**config.mk**
```make
export PLATFORM = ihp-sg13g2
export DESIGN_NAME = logic_gate_pipe
export DESIGN_NICKNAME = d
export VERILOG_FILES = /design/src/rtl/logic_gate_pipe.sv
export SDC_FILE = /design/constraint.sdc
export NUM_CORES = 1
export LEC_CHECK = 0
export BUFFER_PORTS_ARGS = -buffer_cell sg13g2_buf_4
export CAP_MARGIN = 20
export CELL_PAD_IN_SITES_DETAIL_PLACEMENT = 1
export CELL_PAD_IN_SITES_GLOBAL_PLACEMENT = 2
export CORE_MARGIN = 25
export CORE_UTILIZATION = 37
export DETAILED_ROUTE_END_ITERATION = 8
export PLACE_DENSITY = 0.95
export SKIP_LAST_GASP = 1
export SLEW_MARGIN = 10
export SYNTH_ARGS = -nofsm -noshare
export SYNTH_HDL_FRONTEND = slang
export SYNTH_SLANG_ARGS = --single-unit
```
**constraint.sdc**
```tcl
create_clock -name clk -period 2.8 [get_ports clk]
set_input_delay 0 -clock clk [delete_from_list [all_inputs] [get_ports clk]]
set_output_delay 0 -clock clk [all_outputs]
set_load 0.01 [all_outputs]
```
**src/rtl/logic_gate_pipe.sv**
```systemverilog
// CHANNELS parallel WIDTH-input gates with a run-time selectable function,
// a one-stage valid/ready output register and a saturating hit counter.
module logic_gate_pipe #(
  parameter int WIDTH    = 2,
  parameter int CHANNELS = 4
) (
  input  logic                      clk,
  input  logic                      rst,
  input  logic                      in_valid,
  output logic                      in_ready,
  input  logic [CHANNELS*WIDTH-1:0] in_data,
  input  logic [2:0]                mode,
  output logic                      out_valid,
  input  logic                      out_ready,
  output logic [CHANNELS-1:0]       out_data,
  input  logic                      cnt_clr,
  output logic [15:0]               hit_count
);

  localparam logic [2:0] MODE_AND  = 3'b000;
  localparam logic [2:0] MODE_OR   = 3'b001;
  localparam logic [2:0] MODE_XOR  = 3'b010;
  localparam logic [2:0] MODE_NAND = 3'b011;
  localparam logic [2:0] MODE_NOR  = 3'b100;
  localparam logic [2:0] MODE_XNOR = 3'b101;
  localparam logic [2:0] MODE_MAJ  = 3'b110;

  function automatic logic gate_eval(input logic [WIDTH-1:0] ops, input logic [2:0] fn);
    int pc;
    logic r;
    pc = 0;
    for (int i = 0; i < WIDTH; i++) pc = pc + int'(ops[i]);
    case (fn)
      MODE_AND:  r = &ops;
      MODE_OR:   r = |ops;
      MODE_XOR:  r = ^ops;
      MODE_NAND: r = ~&ops;
      MODE_NOR:  r = ~|ops;
      MODE_XNOR: r = ~^ops;
      // Strict majority: an even-WIDTH tie resolves to 0.
      MODE_MAJ:  r = (pc > WIDTH / 2);
      default:   r = ops[0];
    endcase
    return r;
  endfunction

  logic                out_valid_q, out_valid_d;
  logic [CHANNELS-1:0] out_data_q, out_data_d;
  logic [15:0]         hit_count_q, hit_count_d;
  logic [CHANNELS-1:0] result;
  logic                accept;

  assign in_ready = ~out_valid_q | out_ready;
  assign accept   = in_valid & in_ready;

  always_comb begin
    result = '0;
    for (int c = 0; c < CHANNELS; c++)
      result[c] = gate_eval(in_data[c*WIDTH +: WIDTH], mode);
  end

  always_comb begin
    out_valid_d = out_valid_q;
    out_data_d  = out_data_q;
    hit_count_d = hit_count_q;
    if (accept) begin
      out_valid_d = 1'b1;
      out_data_d  = result;
    end else if (out_ready) begin
      out_valid_d = 1'b0;
    end
    if (cnt_clr)
      hit_count_d = '0;
    else if (accept && (|result) && (hit_count_q != 16'hFFFF))
      hit_count_d = hit_count_q + 16'd1;
  end

  // Output register and counter stage
  always_ff @(posedge clk) begin
    if (rst) begin
      out_valid_q <= 1'b0;
      out_data_q  <= '0;
      hit_count_q <= '0;
    end else begin
      out_valid_q <= out_valid_d;
      out_data_q  <= out_data_d;
      hit_count_q <= hit_count_d;
    end
  end

  assign out_valid = out_valid_q;
  assign out_data  = out_data_q;
  assign hit_count = hit_count_q;

endmodule

```
Word level (Yosys, flattened, before mapping)
Index checks and enable logic that the tools add are counted.
W data, S select, Z words.
- register bits: 21
- bits of input ports: 16
- output and inout bits: 22
- word-level logic and storage cells: 58
- $add $sub $neg: 5
- $lt $le $gt $ge: 4
- equal/unequal tests: 7
- multiplexer cells: 6
- bitwise logic cells: 3
- reductions and logical operators: 30
- operators with widths (cell ; number):
    $pmux W1 S7 ; 4
    $add A16 B1 Y16 const B ; 1
    $ne A16 B16 Y1 const B ; 1
    $reduce_or A2 Y1 ; 5
    $eq A3 B3 Y1 const B ; 3
    $add A1 B1 Y2 ; 4
    $gt A2 B1 Y1 const B ; 4
    $logic_not A1 Y1 ; 8
    $reduce_and A2 Y1 ; 4
    $reduce_xnor A2 Y1 ; 4
    $reduce_xor A2 Y1 ; 4
    $eq A3 B2 Y1 const B ; 2
    $reduce_or A4 Y1 ; 1
    $eq A3 B1 Y1 const B ; 1
    $logic_not A3 Y1 ; 1
    $logic_and A1 B1 Y1 ; 2
    $mux W1 ; 2
    $reduce_bool A2 Y1 ; 1
    $and A1 B1 Y1 ; 1
    $not A1 Y1 ; 1
    $or A1 B1 Y1 ; 1

Longest topological paths before layout
Gate-level depths: netlist (run 1).
- word-level depth: 6
- mapped depth: 9
- mapped depth without buffers: 7

Worst setup path after synthesis (run 1)
Ideal clock, no wire load.
- path kind: reg2reg
- start point: register hit_count_q[0] (netlist: hit_count[0])
- end point: register hit_count_q[12] (netlist: hit_count[12])
- library setup time: 0.118 ns
- data arrival time: 1.210 ns
- data required time: 2.682 ns
- path slack: 1.473 ns
- cell stages (with the launch flop): 7
- path buffers: 0
- clock period less this slack: 1.327 ns
- path through: dfrbpq_1 -> and4_2 -> nand4_1 -> nand3b_1 -> a21oi_2 -> nand3_1 -> mux2_1
- longest elaborated chain between the ends: 2
- elaborated cells on any way between the ends: 3
- classes of those cells: add/sub (1); eq/ne (1); reduce/logical (1)
- ends and longest elaborated chain (item ; line ; source):
    start: declaration ; 49 ; logic [15:0] hit_count_q, hit_count_d;
    start signal: assignment ; 87 ; hit_count_q <= hit_count_d;
    parallel branches: the longest is 2 deep, another holds $add A16 B1 Y16 ; n/a ;
Parallel ways; which one is timed is not known.
A chain may end at the register's enable or synchronous reset.

Worst setup path after layout (run 1)
Ends and elaborated chain as after synthesis.

==> qor.csv, run 1 <==
stage,metric,value,unit
placed_design,io_buffers,37,
route,first_pass_iters,4,
synthesis,synthMuxAreaShare,0.0638,
timing,period_minus_slack,1.61,ns
worst_hold_path,hold_end,out_valid,
route,wl,5810,µm
timing,finalSetupViolCount,0,
timing,max_slew_margin,0.889,
clock_network,clkTransAtPathRegs,0.04,ns
global_route,metal4_usage,0,
global_route,grt_max_degree,9,
synthesis,netlist_area,2560,µm²
layout,area_growth,29.8,%
worst_hold_path,hold_depth,3,
synthesis,synth.area.top_cells,"dfrbpq_1 (40%), a21oi_1 (8.5%), mux2_1 (6.4%), nor2_1 (5.7%), nand3_1 (5.0%)",
route,num_vias,1359,
timing,period_share,0.574,
timing,fmax,622,MHz
worst_hold_path,min_from,out_ready,
worst_setup_path,worstSetupStartpointType,flip-flop,
power_and_ir_drop,p_leak,195,nW
clock_network,cts_sinks,21,
layout,drive_above_1_share,0.187,
worst_setup_path,arrival,1.68,ns
worst_setup_path,rr_endpoint,hit_count[12],
synthesis,synth_xor_area_frac,0.0227,
synthesis,synth_cell_type_count,27,
worst_setup_path,reg2reg_depth,7,
timing,rsz0062_at_grt,no,
timing,hold_viol_final,0,
global_route,grt_pass1_wl,9140,µm
synthesis,synth_top_area_share,0.402,
power_and_ir_drop,ir_drop,0.807,mV
global_route,grtUsagemetal3,0.0720,
synthesis,synth-compound-area-share,0.153,
layout,design_area,3320,µm²
floorplan,core_area,6550,µm²
synthesis,syn-instance-count,173,
route,drc,0,
route,viasPerCell,5.64,
clock_network,cts_made_buffers,5,
power_and_ir_drop,p_per_area,190,nW/µm²
clock_network,clk_path_buf_depth,2,
global_route,grt_busiest_layer,Metal2,
synthesis,yosys-top-cells-count,"a21oi_1 (24), dfrbpq_1 (21), nor2_1 (20)",
placed_design,gp_congestion,0.513,
run,drv_cap,0,
synthesis,synth_top_flop_cell,dfrbpq_1,
floorplan,die_h,133,µm
floorplan,io_pins,38,
timing,tightest_slew,0.278,ns
worst_setup_path,worstReg2RegStart,hit_count[0],
clock_network,root_buffer,buf_4,
worst_setup_path,r2r_slack,1.19,ns
placed_design,dp_hpwl,4950,µm
synthesis,yosysMostFrequentCell,a21oi_1,
timing,fin_worst_skew,0.00365,ns
layout,layout.nets,256,
clock_network,cts_resized,0,
synthesis,yosysTopAreaCell,dfrbpq_1,
worst_hold_path,hold_path.class,input port to flip-flop,
layout,n_antenna_cell,0,
synthesis,synth_seq_cells,21,
synthesis,synth_comb_area_leader,simple AND/OR/NAND/NOR gates,
synthesis,syn_area_per_cell,14.8,µm²
global_route,use_metal2,0.114,
synthesis,synth-simple-area-share,0.308,
clock_network,cts_max_level,2,
route,route.antenna.remaining_nets,0,
worst_setup_path,required,2.88,ns
floorplan,dieArea,17700,µm²
worst_setup_path,critical_path_class,flip-flop to flip-flop,
timing,slew_viol_final,0,
layout,fin_cells,241,
global_route,grtUsageTotal,0.0454,
route,drt_iter0_drc,78,
global_route,grt_pass1_vias,1458,
floorplan,taps,0,
floorplan,die_w,133,µm
placed_design,dp.cells,231,
worst_setup_path,crit_fanout,7,
timing,drv_fanout,0,
timing,setup-tns-final,0,ns
floorplan,rows,21,
route,wire_per_inst,24.1,µm
worst_setup_path,critPathCaptureType,flip-flop,
global_route,antenna_found_initial,0,
synthesis,ys_warn_count,1,
placed_design,placed_area,3200,µm²
global_route,grt_overflow,0,
clock_network,cts_tree,done,
outcome,status,completed,
clock_network,cts_setup_buffers,0,
floorplan,initial_utilization,0.391,
clock_network,insertion_delay,0.19,ns
synthesis,synth.yosys.seq_area_share,0.402,
==> state kept, by name, indices dropped and copies added (netlist names) <==
register	count
out_data	4
out_valid	1
hit_count	16
==> logic make-up after synthesis <==
group,after synthesis
other cells,1
simple gates,87
flops,21
xor+xnor,4
buf+inv,12
compound gates,39
mux,9
==> how the worst max path moves through the flow <==
| stage | from | endpoint | slack, ns | cells after the start |
|---|---|---|---|---|
| global route | hit_count[0] | hit_count[12] | 1.04 | 7 |
| CTS | hit_count[0] | hit_count[12] | 1.20 | 7 |
| finish | hit_count[0] | hit_count[12] | 1.19 | 7 |
| floorplan | hit_count[0] | hit_count[12] | 1.47 | 6 |
| detailed placement | mode[2] | hit_count[2] | 1.19 | 10 |
| global placement | hit_count[0] | hit_count[12] | 1.28 | 7 |
==> worst max-delay path, stage by stage, from the launching register on <==
cell,delay [ns]
dfrbpq_1,0.24
and4_2,0.24
nand4_1,0.27
nand3b_1,0.18
a21oi_2,0.11
buf_1,0.17
nand3_1,0.13
mux2_1,0.15
==> placed cells by master, fill, tap and decap left out, drive strengths merged <==
cell type	instances
nor3	7
nand2b	5
nand3b	1
nand3	14
buf	49
dlygate4sd3	2
and4	3
and2	9
dfrbpq	21
and3	6
inv	9
nor2	20
xnor2	4
nand2	12
a22oi	10
mux2	9
tiehi	21
a21oi	25
nor2b	3
nor4	1
or2	2
nand4	4
a21o	4
==> layout make-up <==
type                            count  area (µm²)
Multi-Input combinational cell    139        1400
Sequential cell                    21        1030
Inverter                            6        32.7
Fill cell                         470        3230
Clock inverter                      3        16.3
Timing Repair Buffer               46         621
Clock buffer                        5        72.6
Tie cell                           21         152
==> layer usage <==
metal	vias up	part of all wire	routed length, µm
Metal3	19	0.43	2470
Metal1	748	-	-
Metal2	592	0.56	3260
Metal5	-	0	0
Metal4	0	0.013	75
==> what timing repair did <==
item,CTS,global route
hold buffers,2,0
hold endpoints to repair,5,0
endpoints found under the setup margin,0,0
==> power by group <==
group / switching (W) / internal [W]
combinational: 0.0000424 / 0.0000372
clock: 0.0000695 / 0.0000690
sequential: 0.00000265 / 0.000412
==> stage by stage <==
stage,hold slack (ns),setup WS [ns],util,total power [W]
floorplan,0.0527,1.47,-,0.000466
global placement,0.153,1.28,0.489,0.000494
detailed placement,0.159,1.19,0.489,0.000498
CTS,0.0734,1.20,0.507,0.000639
global route,0.0824,1.04,0.507,0.000662
finish,0.0789,1.19,0.507,0.000633
(Power assumes the default switching activity.)
==> run 2: changes to the inputs <==
--- a/config.mk
+++ b/config.mk
@@ -5,14 +5,15 @@
 export SDC_FILE = /design/constraint.sdc
 export NUM_CORES = 1
 export LEC_CHECK = 0
+export ABC_AREA = 1
 export BUFFER_PORTS_ARGS = -buffer_cell sg13g2_buf_4
 export CAP_MARGIN = 20
 export CELL_PAD_IN_SITES_DETAIL_PLACEMENT = 1
 export CELL_PAD_IN_SITES_GLOBAL_PLACEMENT = 2
 export CORE_MARGIN = 25
-export CORE_UTILIZATION = 37
+export CORE_UTILIZATION = 29
 export DETAILED_ROUTE_END_ITERATION = 8
-export PLACE_DENSITY = 0.95
+export PLACE_DENSITY = 0.87
 export SKIP_LAST_GASP = 1
 export SLEW_MARGIN = 10
 export SYNTH_ARGS = -nofsm -noshare
==> constraint.sdc (replaced) <==
create_clock -name clk -period 1.31 [get_ports clk]
set_input_delay 0 -clock clk [delete_from_list [all_inputs] [get_ports clk]]
set_output_delay 0 -clock clk [all_outputs]
set_load 0.01 [all_outputs]
==> run 2 against run 1 <==
Critical path depth increased by 4. Register-to-register slack got worse by 1.4 ns. Clock-buffer cell count unchanged. Power increased by 120%. Global-route usage decreased by 0.28 points. Fmax increased by 7.8%. Area after synthesis decreased by 3.8%. The run now ends with negative setup slack unresolved.
==> qor.csv, run 2 <==
stage,metric,value,unit,change
outcome,status,"finished, violations left",,was completed
outcome,violations,negative setup slack,,
floorplan,initial_utilization,0.309,,was 0.391
synthesis,synth_top_flop_cell,dfrbpq_1,,unchanged
floorplan,die_h,142,µm,was 133 µm
clock_network,clk_path_buf_depth,2,,unchanged
floorplan,rows,23,,was 21
global_route,grt_pass1_vias,1563,,"was 1,458"
clock_network,clkTransAtPathRegs,0.04,ns,about the same
worst_hold_path,hold_end,out_valid,,unchanged
global_route,grt_overflow,0,,unchanged
timing,slew_viol_final,0,,unchanged
timing,rsz0062_at_grt,yes,,was no
placed_design,io_buffers,37,,unchanged
synthesis,yosysMostFrequentCell,nand2_1,,was a21oi_1
worst_setup_path,arrival,1.57,ns,was 1.68 ns
power_and_ir_drop,p_int,0.00113,W,was 0.000518 W
clock_network,insertion_delay,0.20,ns,was 0.19 ns
layout,layout_common_cells,"buf_4 (44), buf_1 (36), nand2_1 (33), inv_1 (28), tiehi (21)",,"was buf_4 (42), a21oi_1 (24), dfrbpq_1 (21), tiehi (21), nor2_1 (20)"
route,wire_per_inst,20.0,µm,was 24.1 µm
worst_setup_path,critical_path_class,flip-flop to flip-flop,,unchanged
floorplan,die_w,142,µm,was 133 µm
route,route.antenna.remaining_nets,0,,unchanged
synthesis,netlist_area,2460,µm²,was 2560 µm²
placed_design,dp.cells,282,,was 231
timing,finalSetupViolCount,16,,was 0
power_and_ir_drop,ir_drop,2.87,mV,was 0.807 mV
layout,finish.utilization,0.456,,was 0.507
layout,drive_above_1_share,0.246,,was 0.187
clock_network,cts_max_level,2,,unchanged
worst_setup_path,critPathCaptureType,flip-flop,,unchanged
clock_network,cts_sinks,21,,unchanged
power_and_ir_drop,p_seq_frac,0.641,,was 0.655
worst_setup_path,required,1.39,ns,was 2.88 ns
route,viasPerCell,4.83,,was 5.64
route,first_pass_iters,3,,was 4
synthesis,synth.yosys.seq_area_share,0.418,,was 0.402
placed_design,gp_congestion,0.504,,was 0.513
placed_design,dp_hpwl,4850,µm,was 4950 µm
global_route,antenna_found_initial,0,,unchanged
global_route,grtUsagemetal3,0.0702,,was 0.0720
worst_setup_path,crit_fanout,2,,was 7
synthesis,yosysTopAreaCell,dfrbpq_1,,unchanged
timing,hold_viol_final,0,,unchanged
floorplan,io_pins,38,,unchanged
placed_design,dp_slack,-0.149,ns,was 1.19 ns
run,drv_cap,0,,unchanged
power_and_ir_drop,swShare,0.192,,was 0.181
global_route,grtUsageTotal,0.0426,,was 0.0454
layout,n_antenna_cell,0,,unchanged
power_and_ir_drop,p_clk_frac,0.222,,was 0.219
timing,fmax,671,MHz,was 622 MHz
worst_setup_path,worstReg2RegStart,hit_count[0],,unchanged
worst_setup_path,reg2reg_depth,11,,was 7
synthesis,synth.area.top_cells,"dfrbpq_1 (42%), nand2_1 (11%), a21oi_1 (9.2%), nand3_1 (6.3%), inv_1 (6.0%)",,"was dfrbpq_1 (40%), a21oi_1 (8.5%), mux2_1 (6.4%), nor2_1 (5.7%), nand3_1 (5.0%)"
synthesis,synth_seq_cells,21,,unchanged
route,num_vias,1434,,"was 1,359"
synthesis,synth_top_area_share,0.418,,was 0.402
worst_setup_path,worstSetupStartpointType,flip-flop,,unchanged
layout,fin_cells,297,,was 241
power_and_ir_drop,p_comb_frac,0.138,,was 0.126
floorplan,dieArea,20200,µm²,"was 17,700 µm²"
synthesis,syn_area_per_cell,12.8,µm²,was 14.8 µm²
timing,period_minus_slack,1.49,ns,was 1.61 ns
floorplan,core_area,7970,µm²,was 6550 µm²
timing,fin_worst_skew,0.00396,ns,was 0.00365 ns
worst_hold_path,hold_path.class,input port to flip-flop,,unchanged
synthesis,ys_warn_count,1,,unchanged
global_route,grt_pass1_wl,9560,µm,was 9140 µm
layout,seqCellArea,1030,µm²,about the same
route,drt_iter0_drc,56,,was 78
route,drc,0,,unchanged
worst_setup_path,rr_endpoint,hit_count[14],,was hit_count[12]
layout,largest_reg_flops,16,,unchanged
synthesis,yosys-top-cells-count,"nand2_1 (39), inv_1 (27), a21oi_1 (25)",,"was a21oi_1 (24), dfrbpq_1 (21), nor2_1 (20)"
worst_hold_path,min_from,in_valid,,was out_ready
timing,period_share,1.14,,was 0.574
global_route,grt_busiest_layer,Metal2,,unchanged
layout,final_common_cell,buf_4,,unchanged
floorplan,taps,0,,unchanged
global_route,use_metal2,0.104,,was 0.114
clock_network,cts_made_buffers,5,,unchanged
layout,area_growth,47.7,%,was 29.8%
timing,max_slew_margin,0.912,,was 0.889
clock_network,cts_tree,done,,unchanged
timing,tightest_slew,0.221,ns,was 0.278 ns
worst_hold_path,hold_depth,3,,unchanged
synthesis,syn-instance-count,192,,was 173
power_and_ir_drop,p_sw,0.000267,W,was 0.000115 W
synthesis,synth_cell_type_count,22,,was 27
clock_network,root_buffer,buf_4,,unchanged
layout,num-fill-cells,599,,was 470
global_route,metal4_usage,0,,unchanged
layout,multiInputGateArea,1280,µm²,was 1400 µm²
worst_setup_path,r2r_slack,-0.18,ns,was 1.19 ns
timing,finalWorstSetupSlack,-0.181,ns,was 1.19 ns
layout,layout.nets,312,,was 256
global_route,grt_max_degree,9,,unchanged
timing,drv_fanout,0,,unchanged
route,wl,5940,µm,was 5810 µm
power_and_ir_drop,p_total,0.00139,W,was 0.000633 W
power_and_ir_drop,p_per_area,383,nW/µm²,was 190 nW/µm²
power_and_ir_drop,p_leak,260,nW,was 195 nW
==> run 2: cell type report <==
class / count / share of cell area
timing repair buffer: 81 / 0.256
clock buffer: 5 / 0.0200
multi-input combinational: 139 / 0.352
clock inverter: 3 / 0.00449
inverter: 27 / 0.0414
tie: 21 / 0.0419
sequential: 21 / 0.284
==> run 2: kinds of logic after synthesis <==
logic type                after synthesis  synth area share
xor gates and xnor gates                4            0.0236
DFF                                    21             0.418
buffers and inverters                  31            0.0884
other                                   1           0.00295
AOI/OAI and AO/OA                      36             0.134
and+or+nand+nor                        99             0.333
==> run 2: stage by stage <==
stage	hold WS (ns)	instance area, µm²	setup TNS (ns)
after floorplan	0.0527	2610	-1.61
after global placement	0.137	3390	-0.543
after detailed placement	0.139	3390	-1.78
after CTS	0.0395	3610	-1.65
after global routing	0.0442	3640	-5.03
final	0.0388	3640	-2.35
==> run 2: worst max-delay path, cell delays in order, from the launching register on <==
cell and delay, ns:
dfrbpq_2 0.19, nand2_2 0.06, nor3_2 0.11, nand4_1 0.19, nor3_2 0.13, nand3_1 0.12, buf_1 0.11, nor2_2 0.08
nand2_2 0.08, nor3_2 0.13, and2_1 0.13, nor3_2 0.04
==> run 2: power by group through the flow <==
| stage | clock, W | sequential, W | combinational, W |
|---|---|---|---|
| after floorplan | 0 | 0.000906 | 0.0000876 |
| after global placement | 0 | 0.000903 | 0.000185 |
| after detailed placement | 0 | 0.000904 | 0.000190 |
| after CTS | 0.000320 | 0.000892 | 0.000193 |
| after global routing | 0.000351 | 0.000892 | 0.000218 |
| final | 0.000309 | 0.000892 | 0.000191 |
==> run 2: layer usage <==
layer	up-vias	wire, µm	share of wire
Metal5	-	0	0
Metal4	0	26	0.0044
Metal3	4	2710	0.46
Metal2	606	3210	0.54
Metal1	824	-	-
==> run 2: how the worst max path moves through the flow <==
stage,start,endpoint,slack (ns),depth (start not counted)
6_report,hit_count[0],hit_count[14],-0.18,11
5_1_grt,hit_count[0],hit_count[14],-0.35,11
4_1_cts,hit_count[1],hit_count[13],-0.11,12
3_5_place_dp,hit_count[3],hit_count[15],-0.15,11
3_3_place_gp,hit_count[3],hit_count[14],-0.07,11
2_1_floorplan,hit_count[0],hit_count[8],-0.14,12
==> run 2: repair_timing <==
item | 4_1_cts | 5_1_grt
endpoints found under the hold margin | 1 | 0
setup buffers | 5 | 2
gates resized for setup | 15 | 5
hold buffers | 1 | 0
setup endpoints to repair | 16 | 16
pin swaps | 6 | 8
